==> config.mk <==
export PLATFORM = asap7
export DESIGN_NAME = mask_gen_param_flat
export DESIGN_NICKNAME = d
export VERILOG_FILES = /design/src/rtl/mask_gen_pkg.sv /design/src/rtl/mask_gen_param_if.sv /design/src/rtl/mask_gen_param_therm_builder.sv /design/src/rtl/mask_gen_param.sv /design/src/flat_wrapper.sv
export SDC_FILE = /design/constraint.sdc
export NUM_CORES = 1
export LEC_CHECK = 0
export ABC_AREA = 1
export BUFFER_PORTS_ARGS = -buffer_cell BUFx2_ASAP7_75t_R
export CAP_MARGIN = 20
export CORE_MARGIN = 0.5
export CORE_UTILIZATION = 52
export CORNER = TC
export DETAILED_ROUTE_END_ITERATION = 6
export GPL_TIMING_DRIVEN = 0
export PLACE_DENSITY = 0.71
export SYNTH_ARGS = -nofsm -noshare
export SYNTH_HDL_FRONTEND = slang
export SYNTH_SLANG_ARGS = --single-unit
==> constraint.sdc <==
# times in ps, capacitances in fF
create_clock -name i_clk -period 900 [get_ports i_clk]
set_input_delay 45 -clock i_clk [delete_from_list [all_inputs] [get_ports i_clk]]
set_output_delay 45 -clock i_clk [all_outputs]
set_load 10 [all_outputs]
==> src/rtl/mask_gen_pkg.sv <==
// Shared types for the thermometer/range mask generator.
// Holds mode codes, FSM state encoding and the count clamp helper.
package mask_gen_pkg;

   typedef enum logic [1:0] {
      IDLE  = 2'd0,
      BUILD = 2'd1,
      DONE  = 2'd2
   } state_t;

   localparam logic [1:0] MODE_LEFT      = 2'd0;
   localparam logic [1:0] MODE_RIGHT     = 2'd1;
   localparam logic [1:0] MODE_RANGE     = 2'd2;
   localparam logic [1:0] MODE_INV_RANGE = 2'd3;

   function automatic int unsigned clamp_cnt(
      input int unsigned cnt,
      input int unsigned w
   );
      return (cnt > w) ? w : cnt;
   endfunction

endpackage

==> src/rtl/mask_gen_param_if.sv <==
// Request/result bus of the mask generator.
// master: scan controller (drives i_*), slave: generator (drives o_*).
interface mask_gen_param_if #(
   parameter int W = 32
);
   localparam int CW = $clog2(W) + 1;

   logic          i_clr;
   logic          i_trig;
   logic [1:0]    i_mode;
   logic [CW-1:0] i_cnt_a;
   logic [CW-1:0] i_cnt_b;
   logic          o_busy;
   logic          o_done;
   logic [W-1:0]  o_mask;

   modport master (
      output i_clr, i_trig, i_mode, i_cnt_a, i_cnt_b,
      input  o_busy, o_done, o_mask
   );

   modport slave (
      input  i_clr, i_trig, i_mode, i_cnt_a, i_cnt_b,
      output o_busy, o_done, o_mask
   );
endinterface

==> src/rtl/mask_gen_param_therm_builder.sv <==
// One latched count and its thermometer register, filled one count bit per step.
// Ports: i_load latches i_cnt and zeroes o_therm; i_step applies bit i_k.
module therm_builder #(
   parameter int W  = 32,
   parameter int CW = $clog2(W) + 1,
   parameter int KW = $clog2(CW)
) (
   input  logic          i_clk,
   input  logic          i_rstn,
   input  logic          i_clr,
   input  logic          i_load,
   input  logic          i_step,
   input  logic [KW-1:0] i_k,
   input  logic [CW-1:0] i_cnt,
   output logic [W-1:0]  o_therm
);

   logic [CW-1:0] cnt_q;
   logic [CW-1:0] fill_n;
   logic [W-1:0]  therm_n;

   // Bit k adds 2^k ones at the LSB end; 2^k == W only when the
   // clamped count is exactly W, which means all ones.
   always_comb begin
      fill_n = CW'(1) << i_k;
      if (fill_n >= CW'(W))
         therm_n = '1;
      else
         therm_n = (o_therm << fill_n) | ~({W{1'b1}} << fill_n);
   end

   always_ff @(posedge i_clk or negedge i_rstn) begin
      if (!i_rstn) begin
         cnt_q   <= '0;
         o_therm <= '0;
      end else if (i_clr) begin
         cnt_q   <= '0;
         o_therm <= '0;
      end else if (i_load) begin
         cnt_q   <= i_cnt;
         o_therm <= '0;
      end else if (i_step && cnt_q[i_k]) begin
         o_therm <= therm_n;
      end
   end

endmodule

==> src/rtl/mask_gen_param.sv <==
// Iterative left/right/range/inverted-range mask generator with trig/done handshake.
// Ports: i_clk, i_rstn (async, active-low), bus (slave: clr/trig/mode/counts in, busy/done/mask out).
module mask_gen_param
   import mask_gen_pkg::*;
#(
   parameter int W = 32
) (
   input  logic        i_clk,
   input  logic        i_rstn,
   mask_gen_param_if.slave bus
);

   localparam int CW = $clog2(W) + 1;
   localparam int KW = $clog2(CW);

   state_t        state_q;
   state_t        state_d;
   logic [KW-1:0] k_q;
   logic [1:0]    mode_q;
   logic          done_q;
   logic          done_d;
   logic [W-1:0]  mask_q;
   logic [W-1:0]  mask_d;
   logic [W-1:0]  res;
   logic [W-1:0]  rev;
   logic [W-1:0]  therm_a;
   logic [W-1:0]  therm_b;
   logic [CW-1:0] cnt_a_c;
   logic [CW-1:0] cnt_b_c;
   logic          load;
   logic          step;

   assign cnt_a_c = CW'(clamp_cnt(32'(bus.i_cnt_a), W));
   assign cnt_b_c = CW'(clamp_cnt(32'(bus.i_cnt_b), W));

   assign load = (state_q == IDLE) && bus.i_trig && !bus.i_clr;
   assign step = (state_q == BUILD) && !bus.i_clr;

   therm_builder #(.W(W), .CW(CW), .KW(KW)) u_a (
      .i_clk   (i_clk),
      .i_rstn  (i_rstn),
      .i_clr   (bus.i_clr),
      .i_load  (load),
      .i_step  (step),
      .i_k     (k_q),
      .i_cnt   (cnt_a_c),
      .o_therm (therm_a)
   );

   therm_builder #(.W(W), .CW(CW), .KW(KW)) u_b (
      .i_clk   (i_clk),
      .i_rstn  (i_rstn),
      .i_clr   (bus.i_clr),
      .i_load  (load),
      .i_step  (step),
      .i_k     (k_q),
      .i_cnt   (cnt_b_c),
      .o_therm (therm_b)
   );

   always_ff @(posedge i_clk or negedge i_rstn) begin
      if (!i_rstn) begin
         state_q <= IDLE;
         k_q     <= '0;
         mode_q  <= MODE_LEFT;
         done_q  <= 1'b0;
         mask_q  <= '0;
      end else begin
         state_q <= state_d;
         done_q  <= done_d;
         mask_q  <= mask_d;
         if (bus.i_clr) begin
            k_q    <= '0;
            mode_q <= MODE_LEFT;
         end else if (load) begin
            k_q    <= KW'(CW - 1);
            mode_q <= bus.i_mode;
         end else if (step) begin
            k_q    <= k_q - 1'b1;
         end
      end
   end

   // DONE first loads the result, then waits for trig to fall,
   // so a trig dropped during BUILD still sees one result.
   always_comb begin
      state_d = state_q;
      unique case (state_q)
         IDLE:    if (bus.i_trig) state_d = BUILD;
         BUILD:   if (k_q == '0) state_d = DONE;
         DONE:    if (done_q && !bus.i_trig) state_d = IDLE;
         default: state_d = IDLE;
      endcase
      if (bus.i_clr) state_d = IDLE;
   end

   always_comb begin
      for (int i = 0; i < W; i++) rev[i] = therm_a[W-1-i];
      res = '0;
      unique case (mode_q)
         MODE_LEFT:      res = rev;
         MODE_RIGHT:     res = therm_a;
         MODE_RANGE:     res = therm_a & ~therm_b;
         MODE_INV_RANGE: res = ~(therm_a & ~therm_b);
         default:        res = '0;
      endcase
   end

   always_comb begin
      done_d = done_q;
      mask_d = mask_q;
      if (bus.i_clr) begin
         done_d = 1'b0;
         mask_d = '0;
      end else if (state_q == DONE && !done_q) begin
         done_d = 1'b1;
         mask_d = res;
      end else if (state_q == DONE && !bus.i_trig) begin
         done_d = 1'b0;
         mask_d = '0;
      end
   end

   assign bus.o_busy = (state_q == BUILD);
   assign bus.o_done = done_q;
   assign bus.o_mask = mask_q;

endmodule
==> src/flat_wrapper.sv <==
// flat-port wrapper written by rule: the top's interface ports become plain ports
module mask_gen_param_flat import mask_gen_pkg::*;
#(
   parameter int W = 32
)
  (i_clk, i_rstn, bus_i_clr, bus_i_trig, bus_i_mode, bus_i_cnt_a, bus_i_cnt_b, bus_o_busy, bus_o_done, bus_o_mask);
  mask_gen_param_if #(.W(W)) bus_i ();
  input  logic i_clk;
  input  logic i_rstn;
  input wire logic [$bits(bus_i.i_clr)-1:0] bus_i_clr;
  input wire logic [$bits(bus_i.i_trig)-1:0] bus_i_trig;
  input wire logic [$bits(bus_i.i_mode)-1:0] bus_i_mode;
  input wire logic [$bits(bus_i.i_cnt_a)-1:0] bus_i_cnt_a;
  input wire logic [$bits(bus_i.i_cnt_b)-1:0] bus_i_cnt_b;
  output wire logic [$bits(bus_i.o_busy)-1:0] bus_o_busy;
  output wire logic [$bits(bus_i.o_done)-1:0] bus_o_done;
  output wire logic [$bits(bus_i.o_mask)-1:0] bus_o_mask;
  assign bus_i.i_clr = bus_i_clr;
  assign bus_i.i_trig = bus_i_trig;
  assign bus_i.i_mode = bus_i_mode;
  assign bus_i.i_cnt_a = bus_i_cnt_a;
  assign bus_i.i_cnt_b = bus_i_cnt_b;
  assign bus_o_busy = bus_i.o_busy;
  assign bus_o_done = bus_i.o_done;
  assign bus_o_mask = bus_i.o_mask;
  mask_gen_param #(.W(W)) u_core (.i_clk(i_clk), .i_rstn(i_rstn), .bus(bus_i));
endmodule
==> flow_summary.toml, run 1 <==
[status]
status = "finished clean"

[synth]
synth_ff_type = "DFFASRHQNx1"
syn_area_um2 = 157
avgSynthCellArea_um2 = 0.124
ys_seq_elements = 116
yosysSeqAreaShare_pct = 28.0
ys_warn_count = 1
async_flop_share_pct = 100
yosysUniqueCellTypes = 32
synthCells = 1264

[global_route]
grt_max_degree = 42
grt_overflow_total = 0
grt_pass1_wl_mm = 6.88
track_usage_pct = 17.0
grt_pass1_vias = 11748

[placed_design]
pre_cts_slack_ps = 509
place_congestion = 0.676
hpwl_mm = 3.65
portBuffers = 51

[cells_and_area]
layout_common_cells = "OAI21x1, NAND2x1, BUFx2"
diodes = 0
seq_area_um2 = 44.0
multi_input_comb_area_um2 = 100
layout.nets = 1511
syn_to_final_growth_pct = 13.7
layout-drive-gt1-share_pct = 19.5
layout_commonest_cell = "OAI21x1"
fill_cells = 1673

[floorplan]
fp-row-count = 64
start_util_pct = 52.5
boundaryPins = 52
dieHeight_um = 18.4
die_x_um = 18.4
dieArea_um2 = 338
design.core.area_um2 = 300

[sta]
slew_violations = 0
rsz0062_at_grt = "false"
hold_viol = 0
fin_setup_tns_ps = 0
slew_headroom_pct = 45.8
period_minus_slack_ps = 408
tightestPinTransition_ps = 173
setup_ws_ps = 492
setup_violations = 0
whs_ps = 7.38
max_clock_freq_mhz = 2450
post-route-period-util_pct = 45.4
clock_skew_ps = 13.1

[worst_setup_path]
critPathCapture = "u_core.u_a.o_therm[15]$_DFFE_PN0P_"
endpoint_kind = "flop"
cp_max_fo = 10
r2r-end = "u_core.u_a.o_therm[15]$_DFFE_PN0P_"
r2r_start = "u_core.k_q[2]$_DFFE_PN0P_"
cp-startpoint = "u_core.k_q[2]$_DFFE_PN0P_"
crit_path_start_kind = "flop"
critPathArrivalTime_ps = 471
critical_path_class = "reg2reg"
reg2reg_depth = 11
regToRegSetupSlack_ps = 492
required_ps = 963

[detailed_routing]
vias = 13497
vias_per_cell = 8.28
wl_per_cell_um = 2.90
wirelength_mm = 4.73
drc_errors = 0
antenna_left = 0
initialDrtViolationCount = 298
firstDrtPassIters = 4

[clock_tree]
cts_root_buffer = "BUFx4"
clockBufferDepth = 2
cts_tree = "built"
clkLatencyLatePin_ps = 92
cts_buffers = 17
clkSinkCount = 116
clk_pin_slew_ps = 14
htreeDepth = 4

[flow_run]
drv_cap = 0

[min_path]
hold_class = "in2reg"

[power]
powerDensity_mw_per_mm2 = 4950
leakage_uw = 0.145
peakVddDrop_mv = 1.99
==> stage by stage <==
step / utilization (%) / total power (uW) / instance area [um^2] / cells
3_3_place_gp: 56.7 / 688 / 170 / 1558
2_1_floorplan: - / 602 / 162 / 1379
6_report: 59.7 / 885 / 179 / 1631
4_1_cts: 59.7 / 874 / 179 / 1629
3_5_place_dp: 57.0 / 693 / 171 / 1560
5_1_grt: 59.7 / 905 / 179 / 1631
==> state kept, by name, summed over array words and instances, names as in the netlist <==
signal and count:
u_core.bus.o_mask 32, u_core.u_b.o_therm 32, u_core.u_a.o_therm 32, u_core.u_b.cnt_q 6, u_core.mode_q 2, u_core.state_q 2, u_core.bus.o_done 1, u_core.u_a.cnt_q 6
u_core.k_q 3
==> cell families (layout without fill, tap and decap cells) <==
logic type      Yosys count  count (layout)  synth area share, %
other cells               1             116               0.0278
xor+xnor                  1               1                0.102
flops                   116             116                 28.0
buf+inv                 217             341                 8.34
compound gates          568             568                 41.2
simple gates            361             361                 22.4
==> final cells by class <==
| type | instances | share of cell area, % |
|---|---|---|
| clock buffer | 24 | 2.61 |
| tie | 116 | 2.84 |
| inverter | 125 | 3.11 |
| clock inverter | 5 | 0.245 |
| buffer | 92 | 4.22 |
| multi-input combinational | 930 | 56.0 |
| sequential | 116 | 24.6 |
| timing repair buffer | 95 | 4.29 |
| tap | 128 | 2.09 |
==> critical path: stages, from the launching register on <==
cell,delay (ps)
DFFASRHQNx1,77
INVx1,26
BUFx3,38
NOR2x2,36
BUFx4f,42
NAND2x1,23
NAND2x1,17
NAND2x1,26
AOI21x1,23
OAI21x1,27
AOI21x1,19
OAI21x1,15
==> timing repair <==
| item | in CTS | in global routing |
|---|---|---|
| endpoints found under the setup margin | 0 | 0 |
| setup buffers | 0 | 0 |
| hold endpoints to repair | 53 | 4 |
| resized for setup | 0 | 0 |
| hold buffers | 40 | 2 |
==> cell usage after synthesis (2+ instances only) <==
master / n / area share, %
INVx2: 7 / 0.26
NOR3x1: 32 / 3.3
OA21x2: 55 / 3.6
AND2x4: 2 / 0.19
AO32x1: 33 / 2.4
AO21x1: 65 / 3.6
INVx1: 118 / 3.3
NOR2x2: 2 / 0.19
AND3x1: 26 / 1.4
AOI21x1: 130 / 9.6
DFFASRHQNx1: 116 / 28
OAI22x1: 16 / 1.5
AOI22x1: 4 / 0.37
NAND3x1: 13 / 1.3
BUFx3: 27 / 1.5
AND2x2: 8 / 0.44
OAI21x1: 222 / 16
AND4x1: 3 / 0.19
AO22x1: 42 / 3.5
NAND2x1: 158 / 8.8
BUFx4f: 3 / 0.22
OR3x1: 12 / 0.67
BUFx2: 55 / 2.5
BUFx5: 5 / 0.37
NOR2x1: 103 / 5.7
==> metal layers <==
layer / track usage, % / routed length [um] / up-vias
M3: 34.4 / 2290 / 1239
M2: 37.8 / 1550 / 7342
M6: 0 / 0 / 0
M4: 5.16 / 667 / 202
M1: - / - / 4710
M5: 5.82 / 215 / 4
M7: 0 / 0 / -
==> report_power, final <==
part           switching [uW]  internal (uW)
Sequential               6.81           97.0
Combinational             433            173
Clock                    66.8            109
Total                     506            379
==> how the worst min path moves through the flow <==
stage               cells past startpoint                                  to  slack, ps                          startpoint
finish                                  4     u_core.u_a.cnt_q[5]$_DFFE_PN0P_          7                      bus_i_cnt_a[5]
global route                            4     u_core.u_a.cnt_q[5]$_DFFE_PN0P_          3                      bus_i_cnt_a[5]
CTS                                     3           u_core.k_q[0]$_DFFE_PN0P_        0.2                           bus_i_clr
detailed placement                      1  u_core.u_a.o_therm[20]$_DFFE_PN0P_         58  u_core.u_a.o_therm[20]$_DFFE_PN0P_
global placement                        1  u_core.u_a.o_therm[20]$_DFFE_PN0P_         57  u_core.u_a.o_therm[20]$_DFFE_PN0P_
floorplan                               0       u_core.bus.o_done$_DFFE_PN0P_         24                              i_rstn
No activity file was read; power rests on OpenSTA's default activity.
==> run 2, diff against run 1 <==
- PLACE_DENSITY: 0.71 -> 0.74
- clock period: 900 -> 370 ps (I/O delays scaled with it)
==> flow_summary.toml, run 2 (synthesis results as in run 1) <==
[detailed_routing]
wl_per_cell_um = 2.83
antenna_left = 0
firstDrtPassIters = 4
drc_errors = 0
initialDrtViolationCount = 249
vias_per_cell = 8.16
vias = 13459
wirelength_mm = 4.66

[clock_tree]
cts_buffers = 17
cts_tree = "built"
cts_root_buffer = "BUFx4"
clk_pin_slew_ps = 14
clkLatencyLatePin_ps = 88
clockBufferDepth = 2
htreeDepth = 4
clkSinkCount = 116

[sta]
period_minus_slack_ps = 371
tightestPinTransition_ps = 152
post-route-period-util_pct = 100
slew_headroom_pct = 52.6
whs_ps = 4.11
hold_viol = 0
slew_violations = 0
setup_ws_ps = -1.05
clock_skew_ps = 6.62
max_clock_freq_mhz = 2700
rsz0062_at_grt = "false"
setup_violations = 1

[cells_and_area]
fin_cells = 1649
layout_commonest_cell = "OAI21x1"
layout.nets = 1526
fill_cells = 1655
diodes = 0
multi_input_comb_area_um2 = 101
syn_to_final_growth_pct = 14.7
seq_area_um2 = 44.0
fin_util_pct = 60.3
layout-drive-gt1-share_pct = 21.0
layout_common_cells = "OAI21x1, NAND2x1, BUFx2"

[floorplan]
boundaryPins = 52
fp-row-count = 64
die_x_um = 18.4
start_util_pct = 52.5
dieArea_um2 = 338
design.core.area_um2 = 300
dieHeight_um = 18.4

[status]
failed_checks = "setup timing"
status = "finished with violations"

[worst_setup_path]
reg2reg_depth = 11
cp_max_fo = 10
r2r_start = "u_core.k_q[0]$_DFFE_PN0P_"
critPathArrivalTime_ps = 437
regToRegSetupSlack_ps = -1
critPathCapture = "u_core.u_a.o_therm[14]$_DFFE_PN0P_"
cp-startpoint = "u_core.k_q[0]$_DFFE_PN0P_"
r2r-end = "u_core.u_a.o_therm[14]$_DFFE_PN0P_"
endpoint_kind = "flop"
required_ps = 436
crit_path_start_kind = "flop"
critical_path_class = "reg2reg"

[power]
peakVddDrop_mv = 4.52
powerDensity_mw_per_mm2 = 12000
leakage_uw = 0.147

[global_route]
grt_pass1_wl_mm = 6.85
track_usage_pct = 16.9
grt_overflow_total = 0
grt_max_degree = 45
grt_pass1_vias = 12060

[min_path]
hold_class = "in2reg"
min_path_cells = 5

[placed_design]
dp_cells = 1560
portBuffers = 51
place_congestion = 0.688
hpwl_mm = 3.58

[flow_run]
drv_cap = 0
-- run 2: what timing repair did --
| action | 4_1_cts | 5_1_grt |
|---|---|---|
| resized for setup | 4 | 11 |
| setup buffers | 5 | 3 |
| hold endpoints to repair | 50 | 0 |
| setup endpoints to repair | 43 | 44 |
| pin swaps | 0 | 2 |
| hold buffers | 50 | 0 |
-- run 2: metal layers --
layer  GRT usage, %  wire [um]  vias up
M1                -          -     4743
M2             36.2       1460     7308
M3             34.7       2320     1201
M4             5.77        672      188
M5             5.60        184       11
M6           0.0579          3        8
M7            0.333         11        -
-- run 2: through the flow --
step | setup WS (ps) | TNS, ps | instance area, um^2 | power (uW)
5_1_grt | 0.337 | 0 | 180 | 2220
6_report | -1.05 | -1.05 | 180 | 2170
4_1_cts | 0.253 | 0 | 180 | 2120
2_1_floorplan | 32.2 | 0 | 162 | 1460
3_3_place_gp | -15.3 | -254 | 170 | 1670
3_5_place_dp | -18.0 | -328 | 171 | 1680
-- run 2: critical path, cell delays in order (launching register included) --
cell	delay, ps
DFFASRHQNx1	59
BUFx4f	30
INVx2	19
AND3x1	27
BUFx2	26
INVx2	21
BUFx3	42
NAND2x1	39
AOI21x1	24
OAI21x1	26
AOI21x1	17
OAI21x1	15
-- run 2: cell type report --
class	instances	area share, %
flip-flops and latches	116	24.4
repair buffers	111	4.99
well taps	128	2.07
clock buffers	22	2.27
inverters	125	3.10
multi-input cells	930	55.7
clock inverters	10	0.485
plain buffers	91	4.22
tie cells	116	2.81
-- run 2: worst min path at each step --
stage                                                  end      startpoint
final                         u_core.mode_q[0]$_DFFE_PN0P_   bus_i_mode[0]
after global routing          u_core.mode_q[1]$_DFFE_PN0P_   bus_i_mode[1]
after CTS                  u_core.u_a.cnt_q[2]$_DFFE_PN0P_  bus_i_cnt_a[5]
after detailed placement  u_core.bus.o_mask[1]$_DFFE_PN0P_          i_rstn
after global placement        u_core.mode_q[1]$_DFFE_PN0P_   bus_i_mode[1]
after floorplan              u_core.bus.o_done$_DFFE_PN0P_          i_rstn
-- run 2: power breakdown --
group	total, uW	internal [uW]	switching [uW]
Sequential	252	236	16.1
Clock	412	238	173
Combinational	1510	444	1060
==> run 3, diff against run 2 <==
- CORE_ASPECT_RATIO: default -> 1.25
==> flow_summary.toml, run 3 (synthesis results as in run 1) <==
[status]
status = "finished clean"

[power]
power_uw = 2190
leakage_uw = 0.148
peakVddDrop_mv = 4.79
powerDensity_mw_per_mm2 = 12100

[cells_and_area]
layout_common_cells = "OAI21x1, NAND2x1, BUFx2"
syn_to_final_growth_pct = 15.1
layout_commonest_cell = "OAI21x1"
layout.nets = 1524
layout-drive-gt1-share_pct = 20.6
diodes = 0

[sta]
post-route-period-util_pct = 98.4
hold_viol = 0
tightestPinTransition_ps = 140
rsz0062_at_grt = "true"
period_minus_slack_ps = 364
setup_ws_ps = 5.89
max_clock_freq_mhz = 2750
slew_violations = 0
clock_skew_ps = 5.39
slew_headroom_pct = 56.2
whs_ps = 4.50
setup_violations = 0

[global_route]
grt.busiest_layer = "M3"
grt_pass1_vias = 12102
track_usage_pct = 17.1
grtUsagem3_pct = 37.1
grt.m4_usage_pct = 3.48
m2_usage_pct = 34.7
grt_max_degree = 45
grt_overflow_total = 0
grt_pass1_wl_mm = 6.93

[detailed_routing]
initialDrtViolationCount = 257
wl_per_cell_um = 2.87
vias_per_cell = 8.13
firstDrtPassIters = 4
wirelength_mm = 4.77
drc_errors = 0
antenna_left = 0
vias = 13497

[placed_design]
hpwl_mm = 3.67
portBuffers = 51
pre_cts_slack_ps = -19.0
place_congestion = 0.670

[worst_setup_path]
critPathArrivalTime_ps = 431
critPathSlowestCell = "DFFASRHQNx1"
crit_family = "simple AND/OR/NAND/NOR gates"
crit_path_start_kind = "flop"
crit_top_cell = "OAI21x1"
cp_max_fo = 10
required_ps = 436
endpoint_kind = "flop"
cp_num_buf_inv = 3
path_cells = "INVx1 > BUFx4f > NOR2x2 > BUFx3 > NAND2x1 > OAI21x1 > NOR2x1 > NOR3x1 > OAI21x1 > NAND2x1 > OAI21x1"
slowest_delay_ps = 67
critical_path_class = "reg2reg"

[floorplan]
dieArea_um2 = 338
fp-row-count = 71
boundaryPins = 52
design.core.area_um2 = 297
dieHeight_um = 20.4
start_util_pct = 52.9
die_x_um = 16.6

[clock_tree]
clk_pin_slew_ps = 15
clkSinkCount = 116
cts_buffers = 17
clockBufferDepth = 2
clkLatencyLatePin_ps = 88
cts_root_buffer = "BUFx4"
cts_tree = "built"
htreeDepth = 4

[min_path]
hold_class = "in2reg"

[flow_run]
drv_cap = 0
==> run 3: per-stage QoR <==
| step | std cells | TNS [ps] | utilization [%] | area [um^2] |
|---|---|---|---|---|
| after floorplan | 1379 | 0 | - | 162 |
| after global placement | 1572 | -217 | 57.3 | 170 |
| after detailed placement | 1574 | -379 | 57.6 | 171 |
| after CTS | 1658 | 0 | 60.7 | 180 |
| after global routing | 1660 | -2.02 | 60.9 | 181 |
| final | 1660 | 0 | 60.9 | 181 |
==> run 3: final timing paths <==
check                      slack [ps]                         startpoint  cells past startpoint                                 end
setup / recovery                    6          u_core.k_q[2]$_DFFE_PN0P_                     11  u_core.u_a.o_therm[29]$_DFFE_PN0P_
hold / removal                      4                      bus_i_mode[1]                      5        u_core.mode_q[1]$_DFFE_PN0P_
setup reg to reg                    6          u_core.k_q[2]$_DFFE_PN0P_                     11  u_core.u_a.o_therm[29]$_DFFE_PN0P_
hold reg to reg                    58  u_core.u_a.o_therm[7]$_DFFE_PN0P_                      1   u_core.u_a.o_therm[7]$_DFFE_PN0P_
max in group asynchronous         303                             i_rstn                      6  u_core.u_b.o_therm[17]$_DFFE_PN0P_
min in group asynchronous          13                             i_rstn                      5   u_core.bus.o_mask[31]$_DFFE_PN0P_
==> run 3: cell type report <==
type                       count  area, um^2
clock buffer                  26        4.96
buffer                        92        7.81
sequential                   116        44.0
multi-input combinational    930         100
inverter                     125        5.58
timing repair buffer         108        8.69
tie                          116        5.07
fill                        1646         116
clock inverter                 5       0.408
tap                          142        4.14
==> run 3: routing by layer <==
layer	share of wire (%)	routed length, um	up-vias
M6	0	0	0
M4	12	558	215
M2	30	1430	7364
M5	6.6	316	0
M7	0	0	-
M1	-	-	4738
M3	52	2470	1180
==> run 3: repair_timing <==
| item | 4_1_cts | 5_1_grt |
|---|---|---|
| hold buffers | 50 | 0 |
| setup buffers | 3 | 2 |
| gates resized for setup | 0 | 16 |
| endpoints found under the setup margin | 51 | 35 |
| pin swaps | 0 | 1 |
| hold endpoints to repair | 48 | 0 |
==> run 3: worst min-delay path, stage by stage <==
cell	delay, ps
BUFx2	15
BUFx2	17
BUFx2	17
AO22x1	20
BUFx2	18
==> run 3: report_power, final <==
part	total, uW	internal, uW	switching [uW]
combinational	1500	439	1060
clock	441	278	163
sequential	252	236	15.4
total	2190	953	1240
